File: config.mk
export PLATFORM = asap7
export DESIGN_NAME = rx_bit_scheduler_flat
export DESIGN_NICKNAME = d
export VERILOG_FILES = /design/src/rtl/rx_bit_scheduler_if.sv /design/src/rtl/rx_bit_scheduler.sv /design/src/flat_wrapper.sv
export SDC_FILE = /design/constraint.sdc
export NUM_CORES = 1
export LEC_CHECK = 0
export ABC_AREA = 1
export BUFFER_PORTS_ARGS = -buffer_cell BUFx2_ASAP7_75t_R
export CAP_MARGIN = 20
export CORE_ASPECT_RATIO = 0.9
export CORE_MARGIN = 0.75
export CORE_UTILIZATION = 59
export CORNER = TC
export DETAILED_ROUTE_END_ITERATION = 8
export PLACE_DENSITY_LB_ADDON = 0.1
export SETUP_SLACK_MARGIN = 20.0
export SLEW_MARGIN = 20
export SYNTH_ARGS = -nofsm -noshare
export SYNTH_HDL_FRONTEND = slang
export SYNTH_SLANG_ARGS = --single-unit
File: constraint.sdc
# times in ps, capacitances in fF
create_clock -name clk_i -period 410 [get_ports clk_i]
set_clock_uncertainty 15 [all_clocks]
set_input_delay 61.5 -clock clk_i [delete_from_list [all_inputs] [get_ports clk_i]]
set_output_delay 61.5 -clock clk_i [all_outputs]
set_load 5 [all_outputs]
File: src/rtl/rx_bit_scheduler_if.sv
// Bundle of the scheduler's control inputs and sample/status outputs.
// The master side (tick generator, line, host) drives the inputs and the
// slave side (the scheduler) drives the strobes.
interface rx_bit_scheduler_if;
    logic       enable_i;
    logic       baud_tick_i;
    logic       rx_i;
    logic       parity_en_i;
    logic       stop2_i;
    logic       sample_o;
    logic       sample_bit_o;
    logic [1:0] bit_type_o;
    logic [3:0] bit_index_o;
    logic       busy_o;
    logic       frame_done_o;
    logic       frame_err_o;
    logic       false_start_o;

    modport master (
        output enable_i, baud_tick_i, rx_i, parity_en_i, stop2_i,
        input  sample_o, sample_bit_o, bit_type_o, bit_index_o,
               busy_o, frame_done_o, frame_err_o, false_start_o
    );

    modport slave (
        input  enable_i, baud_tick_i, rx_i, parity_en_i, stop2_i,
        output sample_o, sample_bit_o, bit_type_o, bit_index_o,
               busy_o, frame_done_o, frame_err_o, false_start_o
    );
endinterface

File: src/rtl/rx_bit_scheduler.sv
// UART receive sample sequencer: finds the start edge, validates the start
// bit at mid-bit, then strobes one mid-bit sample per data/parity/stop bit.
//
// state  | meaning
// IDLE   | waiting for a falling edge on rx while enabled
// START  | counting half a bit to check the start bit is still low
// DATA   | one sample per data bit, LSB first
// PARITY | single parity-bit sample
// STOP   | one or two stop-bit samples, last one ends the frame
module rx_bit_scheduler #(
    parameter int DATA_BITS  = 8,
    parameter int OVERSAMPLE = 16
) (
    input  logic              clk_i,
    input  logic              rst_n_i,
    rx_bit_scheduler_if.slave bus
);
    localparam int CNT_W = $clog2(OVERSAMPLE);
    localparam logic [CNT_W-1:0] MID_CNT   = CNT_W'(OVERSAMPLE / 2 - 1);
    localparam logic [CNT_W-1:0] LAST_CNT  = CNT_W'(OVERSAMPLE - 1);
    localparam logic [3:0]       LAST_DATA = 4'(DATA_BITS - 1);

    typedef enum logic [2:0] {IDLE, START, DATA, PARITY, STOP} state_t;

    state_t           state, state_nxt;
    logic [CNT_W-1:0] cnt, cnt_nxt;
    logic [3:0]       idx, idx_nxt;
    logic             par_lat, par_lat_nxt;
    logic             stop2_lat, stop2_lat_nxt;
    logic             rx_dly;
    logic             fall;
    logic             at_point;

    logic             sample_q, sample_nxt;
    logic             bit_q, bit_nxt;
    logic [1:0]       type_q, type_nxt;
    logic [3:0]       index_q, index_nxt;
    logic             busy_q, busy_nxt;
    logic             done_q, done_nxt;
    logic             err_q, err_nxt;
    logic             fs_q, fs_nxt;

    // The start bit is judged at half a bit, every later bit at a full bit.
    assign fall     = !bus.rx_i && rx_dly;
    assign at_point = bus.baud_tick_i &&
                      ((state == START) ? (cnt == MID_CNT) : (cnt == LAST_CNT));

    // Line history runs in every state so a line held low cannot retrigger.
    always_ff @(posedge clk_i or negedge rst_n_i) begin
        if (!rst_n_i) rx_dly <= 1'b1;
        else          rx_dly <= bus.rx_i;
    end

    // State, counters, latched frame format and registered outputs.
    always_ff @(posedge clk_i or negedge rst_n_i) begin
        if (!rst_n_i) begin
            state     <= IDLE;
            cnt       <= '0;
            idx       <= '0;
            par_lat   <= 1'b0;
            stop2_lat <= 1'b0;
            sample_q  <= 1'b0;
            bit_q     <= 1'b0;
            type_q    <= 2'd0;
            index_q   <= 4'd0;
            busy_q    <= 1'b0;
            done_q    <= 1'b0;
            err_q     <= 1'b0;
            fs_q      <= 1'b0;
        end else begin
            state     <= state_nxt;
            cnt       <= cnt_nxt;
            idx       <= idx_nxt;
            par_lat   <= par_lat_nxt;
            stop2_lat <= stop2_lat_nxt;
            sample_q  <= sample_nxt;
            bit_q     <= bit_nxt;
            type_q    <= type_nxt;
            index_q   <= index_nxt;
            busy_q    <= busy_nxt;
            done_q    <= done_nxt;
            err_q     <= err_nxt;
            fs_q      <= fs_nxt;
        end
    end

    // Next-state and strobe decode; strobes default low, tags hold.
    always_comb begin
        state_nxt     = state;
        cnt_nxt       = cnt;
        idx_nxt       = idx;
        par_lat_nxt   = par_lat;
        stop2_lat_nxt = stop2_lat;
        sample_nxt    = 1'b0;
        bit_nxt       = bit_q;
        type_nxt      = type_q;
        index_nxt     = index_q;
        done_nxt      = 1'b0;
        err_nxt       = 1'b0;
        fs_nxt        = 1'b0;

        if (state == IDLE) begin
            if (bus.enable_i && fall) begin
                state_nxt     = START;
                cnt_nxt       = '0;
                idx_nxt       = 4'd0;
                par_lat_nxt   = bus.parity_en_i;
                stop2_lat_nxt = bus.stop2_i;
            end
        end else if (!bus.enable_i) begin
            state_nxt = IDLE;
        end else if (bus.baud_tick_i) begin
            if (!at_point) begin
                cnt_nxt = cnt + CNT_W'(1);
            end else begin
                cnt_nxt = '0;
                case (state)
                    START: begin
                        if (bus.rx_i) begin
                            fs_nxt    = 1'b1;
                            state_nxt = IDLE;
                        end else begin
                            state_nxt = DATA;
                            idx_nxt   = 4'd0;
                        end
                    end
                    DATA: begin
                        sample_nxt = 1'b1;
                        bit_nxt    = bus.rx_i;
                        type_nxt   = 2'd0;
                        index_nxt  = idx;
                        if (idx == LAST_DATA) begin
                            idx_nxt   = 4'd0;
                            state_nxt = par_lat ? PARITY : STOP;
                        end else begin
                            idx_nxt = idx + 4'd1;
                        end
                    end
                    PARITY: begin
                        sample_nxt = 1'b1;
                        bit_nxt    = bus.rx_i;
                        type_nxt   = 2'd1;
                        index_nxt  = 4'd0;
                        idx_nxt    = 4'd0;
                        state_nxt  = STOP;
                    end
                    STOP: begin
                        sample_nxt = 1'b1;
                        bit_nxt    = bus.rx_i;
                        type_nxt   = 2'd2;
                        index_nxt  = idx;
                        err_nxt    = !bus.rx_i;
                        if (idx == {3'd0, stop2_lat}) begin
                            done_nxt  = 1'b1;
                            state_nxt = IDLE;
                        end else begin
                            idx_nxt = idx + 4'd1;
                        end
                    end
                    default: state_nxt = IDLE;
                endcase
            end
        end

        // Busy stays up through the cycle that shows the terminating pulse.
        busy_nxt = (state_nxt != IDLE) || fs_nxt || done_nxt;
    end

    assign bus.sample_o      = sample_q;
    assign bus.sample_bit_o  = bit_q;
    assign bus.bit_type_o    = type_q;
    assign bus.bit_index_o   = index_q;
    assign bus.busy_o        = busy_q;
    assign bus.frame_done_o  = done_q;
    assign bus.frame_err_o   = err_q;
    assign bus.false_start_o = fs_q;
endmodule

File: src/flat_wrapper.sv
// flat-port wrapper written by rule: the top's interface ports become plain ports
module rx_bit_scheduler_flat 
#(
    parameter int DATA_BITS  = 8,
    parameter int OVERSAMPLE = 16
)
  (clk_i, rst_n_i, bus_enable_i, bus_baud_tick_i, bus_rx_i, bus_parity_en_i, bus_stop2_i, bus_sample_o, bus_sample_bit_o, bus_bit_type_o, bus_bit_index_o, bus_busy_o, bus_frame_done_o, bus_frame_err_o, bus_false_start_o);
  rx_bit_scheduler_if bus_i ();
  input  logic clk_i;
  input  logic rst_n_i;
  input wire logic [$bits(bus_i.enable_i)-1:0] bus_enable_i;
  input wire logic [$bits(bus_i.baud_tick_i)-1:0] bus_baud_tick_i;
  input wire logic [$bits(bus_i.rx_i)-1:0] bus_rx_i;
  input wire logic [$bits(bus_i.parity_en_i)-1:0] bus_parity_en_i;
  input wire logic [$bits(bus_i.stop2_i)-1:0] bus_stop2_i;
  output wire logic [$bits(bus_i.sample_o)-1:0] bus_sample_o;
  output wire logic [$bits(bus_i.sample_bit_o)-1:0] bus_sample_bit_o;
  output wire logic [$bits(bus_i.bit_type_o)-1:0] bus_bit_type_o;
  output wire logic [$bits(bus_i.bit_index_o)-1:0] bus_bit_index_o;
  output wire logic [$bits(bus_i.busy_o)-1:0] bus_busy_o;
  output wire logic [$bits(bus_i.frame_done_o)-1:0] bus_frame_done_o;
  output wire logic [$bits(bus_i.frame_err_o)-1:0] bus_frame_err_o;
  output wire logic [$bits(bus_i.false_start_o)-1:0] bus_false_start_o;
  assign bus_i.enable_i = bus_enable_i;
  assign bus_i.baud_tick_i = bus_baud_tick_i;
  assign bus_i.rx_i = bus_rx_i;
  assign bus_i.parity_en_i = bus_parity_en_i;
  assign bus_i.stop2_i = bus_stop2_i;
  assign bus_sample_o = bus_i.sample_o;
  assign bus_sample_bit_o = bus_i.sample_bit_o;
  assign bus_bit_type_o = bus_i.bit_type_o;
  assign bus_bit_index_o = bus_i.bit_index_o;
  assign bus_busy_o = bus_i.busy_o;
  assign bus_frame_done_o = bus_i.frame_done_o;
  assign bus_frame_err_o = bus_i.frame_err_o;
  assign bus_false_start_o = bus_i.false_start_o;
  rx_bit_scheduler #(.DATA_BITS(DATA_BITS), .OVERSAMPLE(OVERSAMPLE)) u_core (.clk_i(clk_i), .rst_n_i(rst_n_i), .bus(bus_i));
endmodule
Word-level counts from Yosys, hierarchy flattened
Cells that the tools add are included.
W data, S select, Z words.
- register bits after elaboration: 26
- bits in latches: 0
- memory bits (writable): 0
- memory bits (read-only): 0
- input port bits: 7
- output and inout port bits: 12
- memories: 0
- $add $sub $neg: 2
- $mul: 0
- divide/modulo/power cells: 0
- magnitude comparators: 0
- eq/ne operators: 11
- shift-type cells: 0
- mux-type cells: 48
- bitwise operators: 1
- reductions and logical operators: 22
- operators by type and width (kind ; count):
    $mux W4 ; 12
    $mux W3 ; 8
    $mux W1 ; 23
    $pmux W4 S4 ; 1
    $reduce_and A5 Y1 ; 3
    $pmux W3 S4 ; 1
    $add A4 B1 Y4 const B ; 2
    $eq A4 B3 Y1 const B ; 2
    $pmux W4 S2 ; 1
    $reduce_bool A2 Y1 ; 4
    $reduce_and A7 Y1 ; 1
    $eq A3 B2 Y1 const B ; 2
    $pmux W2 S3 ; 1
    $reduce_bool A3 Y1 ; 2
    $reduce_bool A5 Y1 ; 1
    $eq A4 B1 Y1 ; 1
    $eq A4 B4 Y1 const B ; 1
    $eq A3 B1 Y1 const B ; 1
    $eq A3 B3 Y1 const B ; 1
    $logic_and A1 B1 Y1 ; 3
    $logic_not A3 Y1 ; 1
    $ne A3 B2 Y1 const B ; 1
    $ne A3 B3 Y1 const B ; 1
    $reduce_and A3 Y1 ; 1
    8 further kinds ; 9

Depth between registers and ports, before layout
Gate-level depths: netlist of the first run.
- depth in word-level cells: 10
- gate-level depth with buffers: 9
- depth with buffers taken out: 9

Worst setup path after synthesis of the first run
Ideal clock, no wire load.
- path kind: reg2reg
- start point: reg u_core.state[2]
- end point: reg u_core.type_q[0], in the netlist u_core.bus.bit_type_o[0]
- setup time: 27.5 ps
- arrival: 263.5 ps
- required time: 367.5 ps
- slack: 104.0 ps
- stages on the path, launching flop included: 9
- path buffers: 1
- clock period less this slack: 306.0 ps
- cells stage by stage: DFFASRHQNx1 -> INVx5 -> NOR2x2 -> NAND3x1 -> AOI21x1 -> NAND2x2 -> NOR2x2 -> BUFx12f -> OAI22x1
- longest elaborated chain between the ends: 4
- ends and longest elaborated chain (what ; line ; RTL):
    from (decl) ; rx_bit_scheduler.sv:25 ; state_t state, state_nxt;
    from (signal assigned) ; rx_bit_scheduler.sv:71 ; state <= state_nxt;
    $eq A3 B1 Y1 ; rx_bit_scheduler.sv:46 ; ((state == START) ? (cnt == MID_CNT) : (cnt == LAST_CNT));
    $mux W1 ; rx_bit_scheduler.sv:46 ;
    $logic_and A1 B1 Y1 ; rx_bit_scheduler.sv:45 ; assign at_point = bus.baud_tick_i &&
    $reduce_and A5 Y1 (no source line) ; -- ;
    to (signal assigned) ; rx_bit_scheduler.sv:78 ; type_q <= type_nxt;
    to (decl) ; rx_bit_scheduler.sv:36 ; logic [1:0] type_q, type_nxt;
Parallel ways exist; a longest one is shown, timed or not.
A chain may end at the register's enable or synchronous reset.

Worst setup path in the final report of the first run
- start point: reg u_core.state[2]
- end point: reg u_core.bit_q, in the netlist u_core.bus.sample_bit_o
- longest elaborated chain between the ends: 4
- ends and longest elaborated chain (what ; line ; RTL):
    $eq A3 B1 Y1 ; rx_bit_scheduler.sv:46 ;
    $mux W1 ; rx_bit_scheduler.sv:46 ;
    $logic_and A1 B1 Y1 ; rx_bit_scheduler.sv:45 ;
    $reduce_and A5 Y1 (no source line) * ; -- ;
    to (signal assigned) ; rx_bit_scheduler.sv:77 ; bit_q <= bit_nxt;
    to (decl) ; rx_bit_scheduler.sv:35 ; logic bit_q, bit_nxt;
Mark *: on every way between the ends. The rest lies on a longest branch, timed or not.

==> results of run 1 <==
[power groups by stage]
| stage | Sequential, mW | Clock, mW | Combinational (mW) |
|---|---|---|---|
| after global routing | 0.0649 | 0.0338 | 0.0311 |
| after CTS | 0.0646 | 0.0325 | 0.0293 |
| after floorplan | 0.0662 | 0 | 0.0241 |
| final | 0.0646 | 0.0315 | 0.0293 |
| after detailed placement | 0.0668 | 0 | 0.0290 |
| after global placement | 0.0665 | 0 | 0.0285 |
[cell type report]
class / instances / area, um2
clock buffer: 3 / 0.2187
fill: 217 / 12.23
timing repair buffer: 19 / 1.385
tie: 26 / 1.137
inverter: 34 / 1.589
multi-input combinational: 111 / 12.00
tap: 44 / 1.283
clock inverter: 1 / 0.07290
sequential: 26 / 9.856
[metrics by stage]
| stage | hold slack [ps] | instances | area (um2) | setup slack, ps |
|---|---|---|---|---|
| global placement | 41.33 | 259 | 27.18 | 75.28 |
| finish | 4.012 | 264 | 27.54 | 56.66 |
| CTS | 5.012 | 264 | 27.54 | 57.09 |
| floorplan | 19.83 | 200 | 25.06 | 104.0 |
| detailed placement | 42.00 | 259 | 27.18 | 65.37 |
| global route | 5.970 | 264 | 27.54 | 44.64 |
[kinds of logic after synthesis]
logic type      synth area share [%]
compound gates                 18.61
other cells                   0.1825
simple gates                   28.77
xor+xnor                       2.676
buf+inv                        8.637
flops                          41.12
[worst max-delay path, stage by stage, from the launching register on]
cell and delay [ps]:
DFFASRHQNx1 99, INVx5 24, NOR2x2 18, NAND3x1 19, AOI21x1 35, NAND2x2 38, NOR2x2 44, NAND2x1 21
OA21x2 24
[layer usage]
metal / global-route usage, % / wire length, um
M5: 1.683 / 6
M4: 1.817 / 25
M7: 0 / 0
M3: 16.84 / 190
M6: 0 / 0
M2: 17.39 / 138
[sequential cells by signal, summed over array words and instances, names as in the netlist]
| signal | count |
|---|---|
| u_core.cnt | 4 |
| u_core.idx | 4 |
| u_core.bus.sample_bit_o | 1 |
| u_core.bus.false_start_o | 1 |
| u_core.bus.bit_index_o | 4 |
| u_core.rx_dly | 1 |
| u_core.bus.frame_err_o | 1 |
| u_core.bus.sample_o | 1 |
| u_core.bus.busy_o | 1 |
| u_core.bus.frame_done_o | 1 |
| u_core.par_lat | 1 |
| u_core.state | 3 |
| u_core.stop2_lat | 1 |
| u_core.bus.bit_type_o | 2 |
[worst max-delay path by stage]
stage,slack [ps],to,start,cells past startpoint
4_1_cts,57,u_core.bus.sample_bit_o,u_core.state[2],8
3_3_place_gp,75,u_core.bus.sample_bit_o,u_core.state[2],8
2_1_floorplan,104,u_core.bus.bit_type_o[0],u_core.state[2],8
6_report,57,u_core.bus.sample_bit_o,u_core.state[2],8
3_5_place_dp,65,u_core.bus.sample_bit_o,u_core.state[2],8
5_1_grt,45,u_core.bus.sample_bit_o,u_core.state[2],8
[synthesized netlist by cell type]
master       instances
OR3x2                1
AND2x2               7
BUFx6f               1
OAI22x1              1
AO22x1               1
INVx2                3
AND3x1               4
NOR3x1               1
OR2x2                1
NAND2x2              5
NAND2x1             19
AO21x1               6
TIEHIx1              1
NAND3x1              5
XOR2x2               4
OA21x2               5
NOR2x1              19
INVx1               30
BUFx12f              1
DFFASRHQNx1         26
AOI21x1              5
BUFx2                1
NOR2x2               5
OAI21x1             22
INVx5                1
==> out/results.ini, run 1 <==
[power]
p_leak_nw=20.53
swShare_pct=37.23
clockPowerShare_pct=25.1
intPower_mw=0.07867
netSwitchingPower_mw=0.04668
finalPower_mw=0.1254
p_comb_share_pct=23.3
seq_power_share_pct=51.5
p_per_area_mw_per_mm2=4552
vdd.ir_drop.worst_mv=1.567

[sta]
tightest_slew_ps=114.3
slew_headroom_pct=64.28
final-setup-viol-count=0
rsz0062_at_grt=false
period_minus_slack_ps=353.3
max_freq_mhz=2830
finalCritPeriodShare_pct=86.18
slew_violations=0
hold_viol_final=0
fin_setup_tns_ps=0

[setup_path]
worstPathArrival_ps=375
critPathMaxFanout=11
cp-end-kind=register
reg2reg_from=u_core.state[2]
required_ps=431
critPathLaunchType=register
crit_type=reg2reg
reg2reg_slack_ps=57
ff2ff_path_depth=8
reg2reg_to=u_core.bus.sample_bit_o

[floorplan]
start_util_pct=60.27
dieHeight_um=7.546
rows=22
dieArea_um2=62.01
die_x_um=8.218
core-area_um2=39.77
boundaryPins=19

[final_layout]
nets=228
final_common_cell=INVx1
mostFrequentLayoutCells=INVx1, DFFASRHQNx1, TIEHIx1
antenna_cells=0
final_util_pct=69.24
syn2layout_area_growth_pct=14.90
drive_above_1_share_pct=25.00

[cts]
clockBufferDepth=2
cts_tree=built
numCtsBuffers=3
ctsHtreeMaxLevel=1
cts_num_sinks=26
cts_root_buf=BUFx2
clk_latency_ps=51
cts_resized=0
postCtsSetupRepairBufs=0
holdBufCountCts=1
clkTransAtPathRegs_ps=44

[detailed_routing]
drc=0
firstDrtPassIters=2
wl_per_cell_um=1.367
routed_wl_um=361
vias=1493
antenna_left=0
viasPerCell=5.655
drtIter0Drc=19

[global_routing]
grt_max_degree=27
grt_pass1_wl_um=621
grt_usage_pct=7.792
grt-ovfl-total=0
grt_pass1_vias=1455

[synth]
netlist_instances=175
ys_warn_count=1
synth_top_area_share_pct=41.12
syn_area_per_cell_um2=0.1370
netlist-cell-type-count=25
synth_area_leaders=DFFASRHQNx1, OAI21x1, NAND2x1
yosys.area.top_type=DFFASRHQNx1
synth_area_um2=23.97
yosys_register_bits=26
yosysSeqAreaShare_pct=41.12

[place]
io_buffers=18
gp_congestion=0.5347
dpl.hpwl_um=302.4

[status]
status=completed

[job]
max-cap-violations=0

[worst_hold_path]
min_path_type=in2async

Power figures use the tool's default switching activity.
==> run 2, diff against run 1 <==
- MAX_ROUTING_LAYER: unset -> M5
==> run 2 against run 1 <==
Effect of this change:
- sequential share of layout area did not move
- die area stayed put
- first-iteration DRC count is 58% higher
- non-clock buffer count unchanged
==> out/results.ini, run 2 (synthesis gave the netlist of run 1 again) <==
[setup_path]
cp-end-kind=register
critPathMaxFanout=11  ; unchanged
required_ps=432  ; about the same
crit_type=reg2reg
worstPathArrival_ps=375  ; about the same
critPathLaunchType=register

[floorplan]
die_x_um=8.218  ; unchanged
start_util_pct=60.27  ; unchanged
dieArea_um2=62.01  ; unchanged
rows=22  ; unchanged
dieHeight_um=7.546  ; unchanged
boundaryPins=19  ; unchanged
core-area_um2=39.77  ; unchanged

[sta]
rsz0062_at_grt=false
period_minus_slack_ps=353.2  ; -0.1092 ps
hold_viol_final=0  ; unchanged
max_freq_mhz=2831  ; about the same
tightest_slew_ps=116.7  ; +2.420 ps
hold_ws_ps=2.609  ; -1.403 ps
final-setup-viol-count=0  ; unchanged
fin_setup_tns_ps=0  ; unchanged
finalCritPeriodShare_pct=86.15  ; about the same
slew_headroom_pct=63.53  ; -0.76 points
slew_violations=0  ; unchanged

[final_layout]
drive_above_1_share_pct=25.00  ; unchanged
antenna_cells=0  ; unchanged
syn2layout_area_growth_pct=14.90  ; unchanged
post-route-cell-area_um2=27.54  ; unchanged
fill_cells=219  ; +0.92%
nets=228  ; unchanged
mostFrequentLayoutCells=INVx1, DFFASRHQNx1, TIEHIx1
final_common_cell=INVx1

[cts]
clockBufferDepth=2  ; unchanged
cts_tree=built
ctsHtreeMaxLevel=1  ; unchanged
cts_resized=0  ; unchanged
postCtsSetupRepairBufs=0  ; unchanged
clkTransAtPathRegs_ps=45  ; about the same
holdBufCountCts=1  ; unchanged
cts_root_buf=BUFx2
numCtsBuffers=3  ; unchanged
clk_latency_ps=51  ; about the same
cts_num_sinks=26  ; unchanged

[place]
place_area_um2=27.18  ; unchanged
io_buffers=18  ; unchanged
gp_congestion=0.5717  ; +6.9%
dpl.hpwl_um=301.7  ; -0.23%

[global_routing]
grt_usage_pct=10.27  ; +2.5 points
grt_pass1_vias=1419  ; -2.5%
grt_max_degree=27  ; unchanged
grt-ovfl-total=0  ; unchanged
grt_pass1_wl_um=634  ; +2.1%

[status]
status=completed

[detailed_routing]
routed_wl_um=357  ; -1.1%
drc=0  ; unchanged
viasPerCell=5.663  ; +0.13%
antenna_left=0  ; unchanged
wl_per_cell_um=1.352  ; -1.1%
drtIter0Drc=30  ; +11
vias=1495  ; +0.13%
firstDrtPassIters=2  ; unchanged

[power]
finalPower_mw=0.1255  ; +0.12%
p_leak_nw=20.53  ; unchanged
vdd.ir_drop.worst_mv=1.556  ; -0.70%
p_per_area_mw_per_mm2=4557  ; +0.12%

[job]
max-cap-violations=0  ; unchanged

[worst_hold_path]
min_path_type=in2async

run 2: cell counts in the layout (fill, tap and decap cells not counted):
Identical to the previous run, type by type.
run 2: worst max-delay path: stages (launching register included):
cell	delay, ps
DFFASRHQNx1	99
INVx5	24
NOR2x2	18
NAND3x1	19
AOI21x1	35
NAND2x2	38
NOR2x2	44
NAND2x1	21
OA21x2	24
run 2: final cells by class:
class                           instances  area, um2  area share, %
Clock buffer                            3     0.2187         0.7941
Clock inverter                          1    0.07290         0.2647
Inverter                               34      1.589          5.770
Multi-Input combinational cell        111      12.00          43.57
Sequential cell                        26      9.856          35.79
Tap cell                               44      1.283          4.659
Tie cell                               26      1.137          4.129
Timing Repair Buffer                   19      1.385          5.029
run 2: where the power goes:
| group | total [mW] | switching (mW) | leakage [nW] | internal, mW |
|---|---|---|---|---|
| Clock | 0.0316 | 0.0229 | 0.281 | 0.00870 |
| Sequential | 0.0646 | 0.00536 | 4.26 | 0.0592 |
| Combinational | 0.0294 | 0.0186 | 16.0 | 0.0108 |
| Total | 0.126 | 0.0468 | 20.5 | 0.0787 |
run 2: metal layers:
| metal | GRT usage [%] | wire length [um] |
|---|---|---|
| M6 | - | 0 |
| M3 | 16.06 | 183 |
| M2 | 18.68 | 140 |
| M5 | 1.893 | 7 |
| M7 | - | 0 |
| M4 | 1.750 | 25 |
run 2: path summary, 6_finish.rpt:
kind / start / to / slack, ps / cells past startpoint
setup / recovery: u_core.state[2] / u_core.bus.sample_bit_o / 57 / 8
hold / removal: rst_n_i / u_core.cnt[2] / 3 / 1
setup reg to reg: u_core.state[2] / u_core.bus.sample_bit_o / 57 / 8
hold reg to reg: u_core.bus.bit_index_o[1] / u_core.bus.bit_index_o[1] / 39 / 1
max in group asynchronous: rst_n_i / u_core.rx_dly / 313 / 1
min in group clk_i: bus_stop2_i / u_core.stop2_lat / 8 / 2
run 2: per-stage QoR:
stage | util, % | setup slack, ps | cells
floorplan | - | 104.0 | 200
global placement | 68.33 | 75.18 | 259
detailed placement | 68.33 | 65.06 | 259
CTS | 69.24 | 57.36 | 264
global route | 69.24 | 44.28 | 264
finish | 69.24 | 56.77 | 264
==> run 3, diff against run 2 <==
- BUFFER_PORTS_ARGS: -buffer_cell BUFx2_ASAP7_75t_R -> -buffer_cell BUFx4_ASAP7_75t_R
==> run 3 against run 2 <==
Effect of this change:
- non-clock buffer count increased by 1
- via count increased by 1.5%
- combinational power increased by 3%
- fmax decreased by 0.34%
- global-route usage increased by 0.36 points
- final area increased by 2.2%
- sequential cell count unchanged
- sequential power about the same
- first-iteration DRC count decreased by 77%
- sequential share of layout area decreased by 0.76 points
- critical path type unchanged
- largest cell class unchanged
- largest power group unchanged
==> out/results.ini, run 3 (synthesis gave the netlist of run 1 again) <==
[power]
p_leak_nw=22.11  ; +7.7%
p_comb_share_pct=23.9  ; +0.5 points
swShare_pct=37.08  ; -0.23 points
intPower_mw=0.07953  ; +1.1%
netSwitchingPower_mw=0.04689  ; +0.12%
seq_power_share_pct=51.0  ; -0.5 points
clockPowerShare_pct=25.1  ; about the same
finalPower_mw=0.1264  ; +0.73%
vdd.ir_drop.worst_mv=1.595  ; +2.5%
p_per_area_mw_per_mm2=4493  ; -1.4%

[global_routing]
grt_pass1_wl_um=642  ; +1.3%
grt_pass1_vias=1476  ; +4.0%
grt-ovfl-total=0  ; unchanged
grt_max_degree=27  ; unchanged
grt_usage_pct=10.64  ; +0.36 points

[job]
max-cap-violations=0  ; unchanged

[detailed_routing]
firstDrtPassIters=2  ; unchanged
wl_per_cell_um=1.381  ; +2.1%
vias=1518  ; +1.5%
drc=0  ; unchanged
m4_length_um=19  ; -24%
viasPerCell=5.728  ; +1.2%
m3_length_um=190  ; +3.8%
drtIter0Drc=7  ; -77%
routed_wl_um=366  ; +2.5%
wl_m2_um=146  ; +4.3%
antenna_left=0  ; unchanged

[final_layout]
final_common_cell=INVx1
drive_above_1_share_pct=25.34  ; +0.34 points
fill_cells=216  ; -1.4%
nets=229  ; +0.44%
antenna_cells=0  ; unchanged
syn2layout_area_growth_pct=17.39
finalNonFillerCells=265  ; +0.38%
mostFrequentLayoutCells=INVx1, DFFASRHQNx1, TIEHIx1

[cts]
clockBufferDepth=2  ; unchanged
clkTransAtPathRegs_ps=44  ; about the same
cts_root_buf=BUFx2
postCtsSetupRepairBufs=0  ; unchanged
cts_tree=built
clk_latency_ps=52  ; about the same
cts_num_sinks=26  ; unchanged
numCtsBuffers=3  ; unchanged
ctsHtreeMaxLevel=1  ; unchanged

[place]
place_ws_ps=63.66  ; -1.397 ps
dpl.cell_count=259  ; unchanged
gp_congestion=0.5782  ; +1.1%
io_buffers=18  ; unchanged
dpl.hpwl_um=304.3  ; +0.86%

[floorplan]
rows=22  ; unchanged
dieHeight_um=7.546  ; unchanged
dieArea_um2=62.01  ; unchanged
die_x_um=8.218  ; unchanged
boundaryPins=19  ; unchanged
start_util_pct=60.27  ; unchanged
core-area_um2=39.77  ; unchanged

[sta]
tightest_slew_ps=83.41  ; -33.30 ps
slew_violations=0  ; unchanged
finalWorstSetupSlack_ps=55.56  ; -1.213 ps
hold_viol_final=0  ; unchanged
finalCritPeriodShare_pct=86.45  ; +0.30 points
rsz0062_at_grt=false
fin_setup_tns_ps=0  ; unchanged
period_minus_slack_ps=354.4  ; +1.213 ps
final-setup-viol-count=0  ; unchanged
slew_headroom_pct=73.93  ; +10 points
max_freq_mhz=2821  ; -0.34%

[setup_path]
crit_type=reg2reg
cp-end-kind=register
worstPathArrival_ps=376  ; about the same
critPathMaxFanout=11  ; unchanged
required_ps=432  ; about the same
critPathLaunchType=register

[status]
status=completed

[worst_hold_path]
min_path_type=in2async

## run 3: cell count changes in the layout (fill, tap and decap cells not counted), sizes merged
cell,change
BUF,+1
## run 3: metal layers
layer / GRT usage, % / part of all wire [%]
M7: - / 0
M6: - / 0
M5: 2.525 / 2.5
M4: 1.952 / 5.2
M3: 16.89 / 52
M2: 18.40 / 40
## run 3: final timing paths
kind / from / endpoint / slack (ps) / cells after the start
worst min register to register: u_core.bus.bit_index_o[1] / u_core.bus.bit_index_o[1] / 38 / 1
worst max register to register: u_core.state[2] / u_core.bus.sample_bit_o / 56 / 8
max in group asynchronous: rst_n_i / u_core.rx_dly / 323 / 2
min in group clk_i: bus_stop2_i / u_core.stop2_lat / 16 / 2
worst max-delay path: u_core.state[2] / u_core.bus.sample_bit_o / 56 / 8
worst min-delay path: rst_n_i / u_core.cnt[2] / 12 / 2
## run 3: final cells by class
class                   count  area, um2  area share (%)
clock buffers               3     0.2187          0.7772
clock inverters             1    0.07290          0.2591
inverters                  34      1.589           5.648
multi-input cells         111      12.00           42.64
flip-flops and latches     26      9.856           35.03
well taps                  44      1.283           4.560
tie cells                  26      1.137           4.041
repair buffers             20      1.983           7.047
## run 3: worst max-delay path: stages, from the launching register on
cell and delay, ps:
DFFASRHQNx1 99, INVx5 24, NOR2x2 18, NAND3x1 18, AOI21x1 33, NAND2x2 38
NOR2x2 45, NAND2x1 22, OA21x2 24
## run 3: timing repair
item / 4_1_cts / 5_1_grt
gates resized for setup: 0 / 0
hold buffers: 1 / 1
hold endpoints to repair: 25 / 1
## run 3: metrics by stage
step / hold WS (ps) / util, % / instance area (um2)
floorplan: 19.83 / - / 25.06
global placement: 41.36 / 69.65 / 27.70
detailed placement: 41.76 / 69.65 / 27.70
CTS: 0.5000 / 70.56 / 28.07
global route: 11.64 / 70.75 / 28.14
finish: 11.51 / 70.75 / 28.14
## run 3: power groups by stage
stage	clock network [mW]	logic [mW]	registers, mW
6_report	0.0317	0.0302	0.0645
5_1_grt	0.0343	0.0320	0.0650
4_1_cts	0.0324	0.0300	0.0645
3_5_place_dp	0	0.0297	0.0667
3_3_place_gp	0	0.0293	0.0665
2_1_floorplan	0	0.0241	0.0662
